[config.mk]
export PLATFORM = ihp-sg13g2
export DESIGN_NAME = mem_port_arbiter
export DESIGN_NICKNAME = d
export VERILOG_FILES = /design/src/rtl/mem_port_arbiter_pkg.sv /design/src/rtl/mem_port_arbiter_rr_arbiter2.sv /design/src/rtl/mem_port_arbiter.sv
export SDC_FILE = /design/constraint.sdc
export NUM_CORES = 1
export LEC_CHECK = 0
export BUFFER_PORTS_ARGS = -buffer_cell sg13g2_buf_4
export CAP_MARGIN = 40
export CORE_ASPECT_RATIO = 0.7
export CORE_MARGIN = 20
export CORE_UTILIZATION = 44
export CTS_CLUSTER_DIAMETER = 40
export DETAILED_ROUTE_END_ITERATION = 10
export MAX_ROUTING_LAYER = Metal4
export PLACE_DENSITY = 0.78
export SYNTH_ARGS = -nofsm -noshare
export SYNTH_HDL_FRONTEND = slang
export SYNTH_HIERARCHICAL = 1
export SYNTH_SLANG_ARGS = --single-unit
[constraint.sdc]
create_clock -name iClk -period 1.3 [get_ports iClk]
set_clock_uncertainty 0.1 [all_clocks]
set_input_delay 0.195 -clock iClk [delete_from_list [all_inputs] [get_ports iClk]]
set_output_delay 0.195 -clock iClk [all_outputs]
set_load 0.01 [all_outputs]
[src/rtl/mem_port_arbiter_pkg.sv]
// Shared definitions for the two-port memory arbiter: FSM encodings,
// memory direction constants and the round-robin pointer update rule.
package mem_port_arbiter_pkg;

   typedef enum logic [1:0] {
      ST_IDLE   = 2'd0,
      ST_ACCESS = 2'd1,
      ST_DONE   = 2'd2
   } state_t;

   localparam logic MEM_READ  = 1'b1;
   localparam logic MEM_WRITE = 1'b0;

   // Wide enough for LATENCY-1 with LATENCY up to 15
   localparam int CNT_W = 4;

   function automatic logic nextPtr(input logic winner);
      return ~winner;
   endfunction

endpackage

[src/rtl/mem_port_arbiter_rr_arbiter2.sv]
// Combinational two-way round-robin picker; the pointer register lives in the parent.
module rr_arbiter2 (
   input  logic [1:0] iReq,
   input  logic       iPtr,
   output logic [1:0] oGnt
);

   // On contention the pointer decides: 0 favours port 0, 1 favours port 1
   always_comb begin
      oGnt = 2'b00;
      if (iReq == 2'b11) begin
         oGnt = iPtr ? 2'b10 : 2'b01;
      end else begin
         oGnt = iReq;
      end
   end

endmodule

[src/rtl/mem_port_arbiter.sv]
// Shares one external memory port between the CPU (port 0) and a secondary master
// (port 1) using round-robin arbitration and a fixed-latency access sequencer.
module mem_port_arbiter
   import mem_port_arbiter_pkg::*;
#(
   parameter int LATENCY = 1,
   parameter int ADDR_W  = 32,
   parameter int DATA_W  = 32
) (
   input  logic              iClk,
   input  logic              nRst,
   input  logic              iReq0,
   input  logic              iRW0,
   input  logic [ADDR_W-1:0] iAddr0,
   input  logic [DATA_W-1:0] iWData0,
   output logic              oAck0,
   output logic [DATA_W-1:0] oRData0,
   input  logic              iReq1,
   input  logic              iRW1,
   input  logic [ADDR_W-1:0] iAddr1,
   input  logic [DATA_W-1:0] iWData1,
   output logic              oAck1,
   output logic [DATA_W-1:0] oRData1,
   output logic [ADDR_W-1:0] oMemAddr,
   output logic [DATA_W-1:0] oMemData,
   input  logic [DATA_W-1:0] iMemData,
   output logic              oMemRW,
   output logic              oMemEn,
   output logic              oBusy
);

   state_t              r_state;
   logic [CNT_W-1:0]    r_cnt;
   logic                r_ptr;
   logic                r_winner;
   logic [ADDR_W-1:0]   r_memAddr;
   logic [DATA_W-1:0]   r_memData;
   logic                r_memRW;
   logic                r_memEn;
   logic                r_ack0;
   logic                r_ack1;
   logic [DATA_W-1:0]   r_rData0;
   logic [DATA_W-1:0]   r_rData1;
   logic [1:0]          w_gnt;

   rr_arbiter2 uArb (
      .iReq (iReq0 ? {iReq1, 1'b1} : {iReq1, 1'b0}),
      .iPtr (r_ptr),
      .oGnt (w_gnt)
   );

   // Single sequencer: the grant latches the winner's request, the counter paces
   // the access, and acks are one-cycle pulses cleared by default every cycle.
   always_ff @(posedge iClk or negedge nRst) begin
      if (!nRst) begin
         r_state   <= ST_IDLE;
         r_cnt     <= '0;
         r_ptr     <= 1'b0;
         r_winner  <= 1'b0;
         r_memAddr <= '0;
         r_memData <= '0;
         r_memRW   <= MEM_WRITE;
         r_memEn   <= 1'b0;
         r_ack0    <= 1'b0;
         r_ack1    <= 1'b0;
         r_rData0  <= '0;
         r_rData1  <= '0;
      end else begin
         r_ack0 <= 1'b0;
         r_ack1 <= 1'b0;
         case (r_state)
            ST_IDLE: begin
               if (w_gnt != 2'b00) begin
                  r_winner  <= w_gnt[1];
                  r_memRW   <= w_gnt[1] ? iRW1    : iRW0;
                  r_memAddr <= w_gnt[1] ? iAddr1  : iAddr0;
                  r_memData <= w_gnt[1] ? iWData1 : iWData0;
                  r_memEn   <= 1'b1;
                  r_cnt     <= CNT_W'(LATENCY - 1);
                  r_state   <= ST_ACCESS;
               end
            end
            ST_ACCESS: begin
               if (r_cnt == '0) begin
                  if (r_memRW == MEM_READ) begin
                     if (r_winner) begin
                        r_rData1 <= iMemData;
                     end else begin
                        r_rData0 <= iMemData;
                     end
                  end
                  r_memEn <= 1'b0;
                  r_ack0  <= ~r_winner;
                  r_ack1  <= r_winner;
                  r_state <= ST_DONE;
               end else begin
                  r_cnt <= r_cnt - CNT_W'(1);
               end
            end
            ST_DONE: begin
               r_ptr   <= nextPtr(r_winner);
               r_state <= ST_IDLE;
            end
            default: begin
               r_state <= ST_IDLE;
            end
         endcase
      end
   end

   assign oAck0    = r_ack0;
   assign oAck1    = r_ack1;
   assign oRData0  = r_rData0;
   assign oRData1  = r_rData1;
   assign oMemAddr = r_memAddr;
   assign oMemData = r_memData;
   assign oMemRW   = r_memRW;
   assign oMemEn   = r_memEn;
   assign oBusy    = (r_state != ST_IDLE);

endmodule

==> flow_summary.ini, run 1 <==
[clock_network]
cts.clk_slew.worst_paths_ns = 0.03
numCtsBuffers = 49
cts_tree = done
clk_latency_ns = 0.36
h-tree-depth = 5
cts_num_sinks = 140
cts.path.max_buffers = 3
clockRootBuffer = buf_8

[sta]
worst_pin_slew_ns = 0.269
setup-tns-final_ns = 0
setup_viol = 0
drv_fanout = 1
hold_viol = 0
max_freq_ghz = 0.793
fin_crit_ns = 1.26
holdWs_ns = 0.00100
finalCritPeriodShare_pct = 97.0
setup_ws_ns = 0.0384
final-max-slew-violation-count = 0
slew_headroom_pct = 89.3

[cells_and_area]
diodes = 0
layout.nets = 1259
final_util_pct = 81.5
multi_input_area_mm2 = 0.00380
final-seq-area_mm2 = 0.00686
fillerInstances = 777
area_growth_pct = 77.8
drive_gt1_share_pct = 36.6
fin_cells = 1103

[critical_path]
critPathMaxStageDelay_ns = 0.18
critPathLaunchType = flip-flop
crit_start = r_cnt[1]
worst-setup-path-type = flip-flop to flip-flop
arrival_ns = 1.40
path_cells = nor4_2 > and2_2 > and3_2 > buf_8 > buf_8 > mux2_1
r2r_slack_ns = 0.04
r2r_start = r_cnt[1]
cp_common_cell = buf_8
required_ns = 1.44
worst_path_max_delay_cell = dfrbpq_1
path_max_fanout = 8
critPathCaptureType = flip-flop

[power_and_ir_drop]
p_per_area_mw_per_mm2 = 1100
p_comb_share_pct = 32.0
p_sw_share_pct = 25.2
p_int_uw = 16400
power_switching_uw = 5510
pwr-share-clk_pct = 24.1
seq_power_share_pct = 43.9
peakVddDrop_v = 0.0293
power_leakage_uw = 0.545

[logic_synthesis]
yosysWarnings = 4
netlist_area_mm2 = 0.0112
yosysSeqAreaShare_pct = 61.3
syn_nets = 712
synth_cell_types = 22
synthCells = 546
synth.avg_cell_area_um2 = 20.5
ys_ff_latch = 140

[place]
numPortBuffers = 298
gp_congestion = 0.786
dp_slack_ns = -0.00933
hpwl_um = 24700
placed_cells = 900

[global_routing]
grt_overflow = 0
grt_antenna_before_repair = 0
grt_max_degree = 17
grt_pass1_wl_um = 54700
grt_pass1_vias = 6759
grt_usage_pct = 16.6

[route]
wl_per_cell_um = 33.6
dr.pass1.iters = 4
drt_wl_total_um = 37100
drc = 0
vias = 6418
viasPerCell = 5.82
antenna_left = 0
dr.first_iter.drc_count = 297

[run_status]
violations = max-fanout violations
status = finished with violations

[worst_hold_path]
hold_class = input port to flip-flop
min_from = iAddr1[22]

[die]
die-area_mm2 = 0.0400
rows = 34
start_util_pct = 45.8
nWellTaps = 0
core_mm2 = 0.0244
chipWidth_um = 231
pin_count = 299
die_y_um = 173

[run]
maxCapViolCount = 0
## path summary, 6_finish.rpt
kind / end / depth (start not counted)
max: oRData1[25] / 6
min: oMemAddr[22] / 3
max reg2reg: oRData1[25] / 6
min reg2reg: oMemData[8] / 2
max in group asynchronous: oRData1[6] / 4
min in group asynchronous: oRData1[28] / 2
## metrics by stage
step | total power (µW) | cell area [µm²]
2_1_floorplan | 12100 | 11200
3_3_place_gp | 15800 | 16000
3_5_place_dp | 16000 | 16000
4_1_cts | 21600 | 19800
5_1_grt | 22700 | 19900
6_report | 21900 | 19900
## cells in the final DEF, fill, tap and decap left out, drive strengths merged, types with 2 or more instances in the layout
cell	count
buf	445
dfrbpq	140
dlygate4sd3	139
a21oi	131
nor2	71
nor2b	67
mux2	65
inv	18
nand2b	5
o21ai	5
and2	4
nor3	3
a21o	3
nand3	2
nand2	2
## repair_timing
item	CTS	global route
pin swaps	0	3
resized for setup	1	19
setup endpoints to repair	2	60
setup buffers	0	3
hold buffers	139	0
hold endpoints to repair	129	0
## registers in the layout, summed over array words and instances (netlist names), 2 cells and up
name and cells:
oMemAddr 32, oMemData 32, oRData0 32, oRData1 32, r_cnt 4, r_state 2
## critical path, delay by kind of cell (launching register included)
kind / cells / cell delay, ns
and+or+nand+nor: 3 / 0.49
buffers and inverters: 2 / 0.20
DFF: 1 / 0.18
muxes: 1 / 0.18
## power groups by stage
stage	Clock (µW)	Combinational, µW	Sequential [µW]
floorplan	0	2410	9720
global placement	0	6320	9490
detailed placement	0	6500	9540
CTS	5280	6800	9540
global route	5500	7480	9740
finish	5280	7010	9600
## per-layer routing
metal   wire [µm]  share of wire, %  vias up  global-route usage, %
Metal1          -                 -     3073                      -
Metal2      22100                60     3165                   33.7
Metal3      13500                37      180                   15.7
Metal4       1440               3.9        0                  0.773
Metal5          0                 0        -                      -
## layout make-up
| type | instances | area share (%) |
|---|---|---|
| multi-input cells | 361 | 19.1 |
| flip-flops and latches | 140 | 34.5 |
| inverters | 6 | 0.164 |
| repair buffers | 535 | 38.4 |
| clock inverters | 12 | 0.328 |
| clock buffers | 49 | 7.56 |
## Yosys cell counts (all sizes together)
| library cell | instances | area [µm²] |
|---|---|---|
| a21o | 3 | 38.1 |
| a21oi | 131 | 1190 |
| a22oi | 1 | 10.8 |
| and2 | 4 | 36.3 |
| and3 | 1 | 12.7 |
| buf | 39 | 541 |
| dfrbpq | 140 | 6860 |
| inv | 6 | 32.7 |
| mux2 | 65 | 1180 |
| nand2 | 2 | 14.5 |
| nand2b | 5 | 45.4 |
| nand3 | 2 | 18.1 |
| nor2 | 71 | 515 |
| nor2b | 67 | 611 |
| nor3 | 3 | 27.2 |
| nor4 | 1 | 21.8 |
| o21ai | 5 | 45.4 |
## kinds of logic after synthesis
kind of cell,synth area share (%)
AO/OA/AOI/OAI,11.5
buffers and inverters,5.12
flip-flops,61.3
multiplexers,10.5
AND/OR/NAND/NOR,11.6
Note: power is estimated with default switching activity, not from simulation.
==> inputs of run 2 (changes only) <==
- clock period: 1.3 -> 1 ns (I/O delays scaled with it)
==> run 2 against run 1 <==
  * The flow now stops in global routing (5_1_grt)
  * Synthesized area did not move
  * Synthesized cell count stayed put
==> flow_summary.ini, run 2 <==
[logic_synthesis]
yosys-top-cells-count = dfrbpq_1, a21oi_1, nor2_1
post-synth-top-count-cell = dfrbpq_1
netlist.area_leader.share_pct = 61.3
netlist_area_mm2 = 0.0112
synth-main-ff-cell = dfrbpq_1
ys_ff_latch = 140
yosysSeqAreaShare_pct = 61.3
synth_cell_types = 22
yosys.area.top_type = dfrbpq_1
syn_nets = 712
synthTopCellsByArea = dfrbpq_1, a21oi_1, mux2_1, nor2b_1, nor2_1
synthCells = 546
yosysWarnings = 4
synth.avg_cell_area_um2 = 20.5

[die]
pin_count = 299
start_util_pct = 45.8
rows = 34
chipWidth_um = 231
die_y_um = 173

[clock_network]
numCtsBuffers = 49
cts.path.max_buffers = 3
h-tree-depth = 5
cts_num_sinks = 140
clockRootBuffer = buf_8

[sta]
grt_repair_worst_endpoint = oRData1[14]$_DFFE_PN0P_/D
worst-ep-kind = sequential cell input

[place]
hpwl_um = 26000
numPortBuffers = 298
placed_area_mm2 = 0.0167
gp_congestion = 0.775

[global_routing]
grt_antenna_before_repair = 0
grt_max_degree = 17

[run_status]
status = did not finish
failing_step = global routing (5_1_grt)
error_line = [ERROR DPL-0033] detailed placement checks failed during check placement.
-- run 2: cell counts after synthesis --
Identical to the previous run, type by type.
-- run 2: repair_timing --
item / CTS
hold buffers: 161
pin swaps: 7
resized for setup: 190
setup endpoints to repair: 133
setup buffers: 16
hold endpoints to repair: 129
-- run 2: cell families after synthesis --
group / after synthesis / share of synthesized area [%]
buffers and inverters: 45 / 5.12
flip-flops: 140 / 61.3
AO/OA/AOI/OAI: 140 / 11.5
AND/OR/NAND/NOR: 156 / 11.6
multiplexers: 65 / 10.5
-- run 2: through the flow --
step	cells	hold slack, ns	worst slack, ns	util [%]	setup TNS (ns)
after floorplan	546	0.147	-0.201	-	-15.42
after global placement	926	0.190	-0.179	68.4	-17.56
after detailed placement	928	0.192	-0.270	68.5	-26.84
after CTS	1166	0.00727	-0.199	92.9	-19.77
==> inputs of run 3 (changes only) <==
- CORE_ASPECT_RATIO: 0.7 -> unset
- CORE_UTILIZATION: 44 -> 40
- CTS_CLUSTER_DIAMETER: 40 -> unset
- MAX_ROUTING_LAYER: Metal4 -> unset
- PLACE_DENSITY: 0.78 -> unset
- PLACE_DENSITY_LB_ADDON: unset -> 0.15
- clock period: 1 -> 1.3 ns (I/O delays scaled with it)
==> run 3 against run 2 <==
  * The flow now finishes, with violations (max-fanout violations)
==> flow_summary.ini, run 3 (synthesis results as in run 1) <==
[route]
viasPerCell = 5.41
vias = 6046
dr.pass1.iters = 4
wl_metal2_um = 18700
wl_per_cell_um = 30.1
dr.first_iter.drc_count = 214
routed-wl-metal3_um = 13700
drc = 0
antenna_left = 0
drt_wl_total_um = 33600
wl_metal4_um = 1200

[run_status]
status = finished with violations
violations = max-fanout violations

[critical_path]
critPathMaxStageDelay_ns = 0.18
cp_common_cell = buf_8
critPathLaunchType = flip-flop
arrival_ns = 1.38
r2r_slack_ns = 0.07
worst-setup-path-type = flip-flop to flip-flop
r2r_start = r_cnt[0]
worst_path_max_delay_cell = dfrbpq_1
required_ns = 1.44
path_max_fanout = 8
r2r-end = oRData1[18]
reg2regPathDepth = 6
critPathCaptureType = flip-flop
path_cells = nor4_2 > and2_1 > and3_1 > buf_8 > buf_8 > mux2_1

[worst_hold_path]
holdPathStages = 4
min_from = iAddr0[23]
hold_class = input port to flip-flop
hold_path_end = oMemAddr[23]

[sta]
fin_crit_ns = 1.23
finalCritPeriodShare_pct = 94.9
setup-tns-final_ns = 0
worst_pin_slew_ns = 0.230
hold_viol = 0
rsz0062_at_grt = true
setup_viol = 0
max_freq_ghz = 0.811
drv_fanout = 1
final-max-slew-violation-count = 0
slew_headroom_pct = 90.8

[clock_network]
cts.clk_slew.worst_paths_ns = 0.03
numCtsBuffers = 49
cts.path.max_buffers = 3
cts_num_sinks = 140
h-tree-depth = 5
clk_latency_ns = 0.36
clockRootBuffer = buf_8
cts_tree = done

[power_and_ir_drop]
p_int_uw = 16300
power_switching_uw = 5140
power_leakage_uw = 0.693
seq_power_share_pct = 44.4
pwr-share-clk_pct = 24.2
p_sw_share_pct = 23.9
p_comb_share_pct = 31.4
peakVddDrop_v = 0.0282
p_per_area_mw_per_mm2 = 1070

[die]
die_y_um = 207
nWellTaps = 0
pin_count = 299
rows = 43
chipWidth_um = 207
die-area_mm2 = 0.0430
start_util_pct = 41.2
core_mm2 = 0.0272

[global_routing]
grt_antenna_before_repair = 0
grt_pass1_vias = 6505
grt_max_degree = 17
grt_overflow = 0
grt_pass1_wl_um = 49400
grt_usage_pct = 10.3

[cells_and_area]
final_common_cell = buf_4
final_cell_mix = buf_4, dlygate4sd3_1, dfrbpq_1, a21oi_1, nor2_1
area_growth_pct = 78.4
drive_gt1_share_pct = 35.4
fin_cells = 1117
diodes = 0
layout.nets = 1273

[place]
numPortBuffers = 298
gp_congestion = 0.617
hpwl_um = 24100
placed_cells = 909

[run]
maxCapViolCount = 0
## run 3: how the worst max path moves through the flow
| stage | start | endpoint |
|---|---|---|
| 2_1_floorplan | r_cnt[0] | oRData1[10] |
| 3_3_place_gp | r_cnt[0] | oRData0[17] |
| 3_5_place_dp | iReq0 | oMemData[22] |
| 4_1_cts | r_ptr | oMemAddr[7] |
| 5_1_grt | r_cnt[0] | oRData0[16] |
| 6_report | r_cnt[0] | oRData1[18] |
## run 3: power by group through the flow
stage / Sequential, µW / Clock (µW) / Combinational, µW
2_1_floorplan: 9720 / 0 / 2410
3_3_place_gp: 9480 / 0 / 6280
3_5_place_dp: 9550 / 0 / 6380
4_1_cts: 9540 / 5250 / 6690
5_1_grt: 9700 / 5470 / 7260
6_report: 9530 / 5200 / 6730
## run 3: stage by stage
stage | power, µW | hold slack, ns | area, µm² | util, % | setup WS (ns)
finish | 21500 | 0.0139 | 20000 | 73.5 | 0.0666
global route | 22400 | 0.0119 | 20000 | 73.5 | -0.00141
CTS | 21500 | 0.000373 | 19900 | 73.2 | 0.00996
detailed placement | 15900 | 0.195 | 15900 | 58.7 | -0.0421
global placement | 15800 | 0.195 | 15900 | 58.7 | 0.0429
floorplan | 12100 | 0.175 | 11200 | - | 0.0791
## run 3: routing by layer
metal / up-vias / GRT usage (%) / share of wire [%]
Metal1: 3106 / - / -
Metal2: 2823 / 27.2 / 56
Metal3: 115 / 14.9 / 41
Metal4: 2 / 0.752 / 3.6
Metal5: - / 0 / 0.0030
## run 3: area by class of cell
type	count	area, µm²
inverters	6	32.7
repair buffers	549	7720
clock inverters	12	65.3
fillers	1079	7180
clock buffers	49	1500
flip-flops and latches	140	6860
multi-input cells	361	3780
## run 3: what timing repair did
action / 4_1_cts / 5_1_grt
gates resized for setup: 1 / 15
setup buffers: 0 / 0
pin swaps: 0 / 1
hold buffers: 145 / 1
setup endpoints to repair: 4 / 78
hold endpoints to repair: 130 / 1
## run 3: critical path: cells and delay by family (launching register included)
kind	cells	cell delay [ns]
buffers and inverters	2	0.20
AND/OR/NAND/NOR	3	0.46
flip-flops	1	0.18
multiplexers	1	0.17
==> inputs of run 4 (changes only) <==
- clock period: 1.3 -> 1.35 ns (I/O delays scaled with it)
==> run 4 against run 3 <==
  * The flow still finishes with violations (max-fanout violations)
  * Global-route usage shrank 0.40 points
  * Core utilization decreased by 1.6 points
  * Register-to-register slack gained 0.03 ns
  * Sequential share of layout area grew 0.77 points
  * Sequential power decreased by 3.9%
  * Power shrank 4.4%
==> flow_summary.ini, run 4 (synthesis results as in run 1) <==
[run_status]
status = finished with violations
violations = max-fanout violations

[critical_path]
required_ns = 1.48
reg2regPathDepth = 8
r2r_slack_ns = 0.09
path_cells = nand2b_1 > and2_1 > buf_8 > buf_1 > buf_1 > nor2b_1 > a21oi_1 > a21oi_1
critPathMaxStageDelay_ns = 0.19
arrival_ns = 1.39
r2r_start = r_ptr
worst_path_max_delay_cell = dfrbpq_1
critPathLaunchType = flip-flop
r2r-end = oMemAddr[25]
critPathCaptureType = flip-flop
worst-setup-path-type = flip-flop to flip-flop
path_max_fanout = 8

[cells_and_area]
diodes = 0
drive_gt1_share_pct = 35.5
fillerInstances = 1088
layout.nets = 1242
final_common_cell = buf_4
final_cell_mix = buf_4, dfrbpq_1, a21oi_1, dlygate4sd3_1, nor2_1
area_growth_pct = 74.5
final_util_pct = 71.9

[worst_hold_path]
hold_path_end = oMemAddr[21]
holdPathStages = 3
min_from = iAddr1[21]
hold_class = input port to flip-flop

[power_and_ir_drop]
seq_power_share_pct = 44.6
power_leakage_uw = 0.715
p_sw_share_pct = 23.7
power_switching_uw = 4870
p_per_area_mw_per_mm2 = 1050
p_int_uw = 15700
power_uw = 20500
pwr-share-clk_pct = 24.4
p_comb_share_pct = 31.0
peakVddDrop_v = 0.0144

[route]
routed-wl-metal3_um = 13300
wl_metal2_um = 17900
drt_wl_total_um = 32200
wl_metal4_um = 1100
viasPerCell = 5.38
antenna_left = 0
vias = 5848
dr.first_iter.drc_count = 248
wl_per_cell_um = 29.7
dr.pass1.iters = 5
drc = 0

[sta]
drv_fanout = 1
finalCritPeriodShare_pct = 93.2
worst_pin_slew_ns = 0.245
slew_headroom_pct = 90.2
setup_viol = 0
final-max-slew-violation-count = 0
fin_crit_ns = 1.26
rsz0062_at_grt = false
max_freq_ghz = 0.795
hold_viol = 0

[die]
die_y_um = 207
core_mm2 = 0.0272
pin_count = 299
start_util_pct = 41.2
nWellTaps = 0
rows = 43
chipWidth_um = 207
die-area_mm2 = 0.0430

[place]
gp_congestion = 0.616
hpwl_um = 23900
numPortBuffers = 298

[clock_network]
numCtsBuffers = 49
h-tree-depth = 5
cts_tree = done
cts_num_sinks = 140
cts.clk_slew.worst_paths_ns = 0.02
cts.path.max_buffers = 3
clockRootBuffer = buf_8
clk_latency_ns = 0.36

[run]
maxCapViolCount = 0

[global_routing]
grt_overflow = 0
grt_pass1_vias = 6321
grt_pass1_wl_um = 47500
grt_max_degree = 17
grt_antenna_before_repair = 0
grt_usage_pct = 9.95
run 4: cell types whose count changed in the layout (fill, tap and decap cells not counted), sizes merged:
cell	before	now
dlygate4sd3	146	126
buf	452	441
run 4: how the worst max path moves through the flow:
stage,from,end,cells past startpoint
floorplan,r_cnt[0],oRData1[10],7
global placement,iReq0,oMemData[0],9
detailed placement,iReq0,oMemAddr[27],9
CTS,r_ptr,oMemAddr[27],8
global route,r_cnt[1],oRData0[29],6
finish,r_ptr,oMemAddr[25],8
run 4: layout make-up:
class / count / area, µm² / share of cell area [%]
timing repair buffer: 518 / 7300 / 37.4
sequential: 140 / 6860 / 35.1
multi-input combinational: 361 / 3770 / 19.3
clock buffer: 49 / 1500 / 7.70
clock inverter: 12 / 65.3 / 0.334
inverter: 6 / 32.7 / 0.167
run 4: power groups by stage:
stage          clock (µW)  sequential (µW)  combinational, µW
4_1_cts              5070             9180               6370
3_5_place_dp            0             9190               6130
6_report             5000             9160               6360
2_1_floorplan           0             9360               2320
3_3_place_gp            0             9130               6010
5_1_grt              5270             9330               6880
run 4: what timing repair did:
item	in CTS	in global routing
hold endpoints to repair	122	1
endpoints found under the setup margin	0	36
setup buffers	0	0
hold buffers	125	1
gates resized for setup	0	7
run 4: per-stage QoR:
| stage | setup slack [ns] | cells | setup TNS [ns] | hold slack, ns | cell area, µm² |
|---|---|---|---|---|---|
| 2_1_floorplan | 0.129 | 546 | 0 | 0.175 | 11200 |
| 3_3_place_gp | 0.0488 | 898 | 0 | 0.194 | 15900 |
| 3_5_place_dp | -0.0174 | 899 | -0.0174 | 0.198 | 15900 |
| 4_1_cts | 0.0296 | 1085 | 0 | 0.000114 | 19500 |
| 5_1_grt | 0.000654 | 1086 | 0 | 0.00329 | 19500 |
| 6_report | 0.0916 | 1086 | 0 | 0.00303 | 19500 |
run 4: critical path: cells and delay by family (launching register included):
kind / cells / cell delay (ns)
and+or+nand+nor: 3 / 0.24
AOI/OAI and AO/OA: 2 / 0.19
buffers and inverters: 3 / 0.41
DFF: 1 / 0.19
run 4: routing by layer:
metal	global-route usage, %	part of all wire, %	up-vias
Metal5	0	0	-
Metal4	0.679	3.4	0
Metal3	14.4	41	117
Metal2	26.2	55	2685
Metal1	-	-	3046
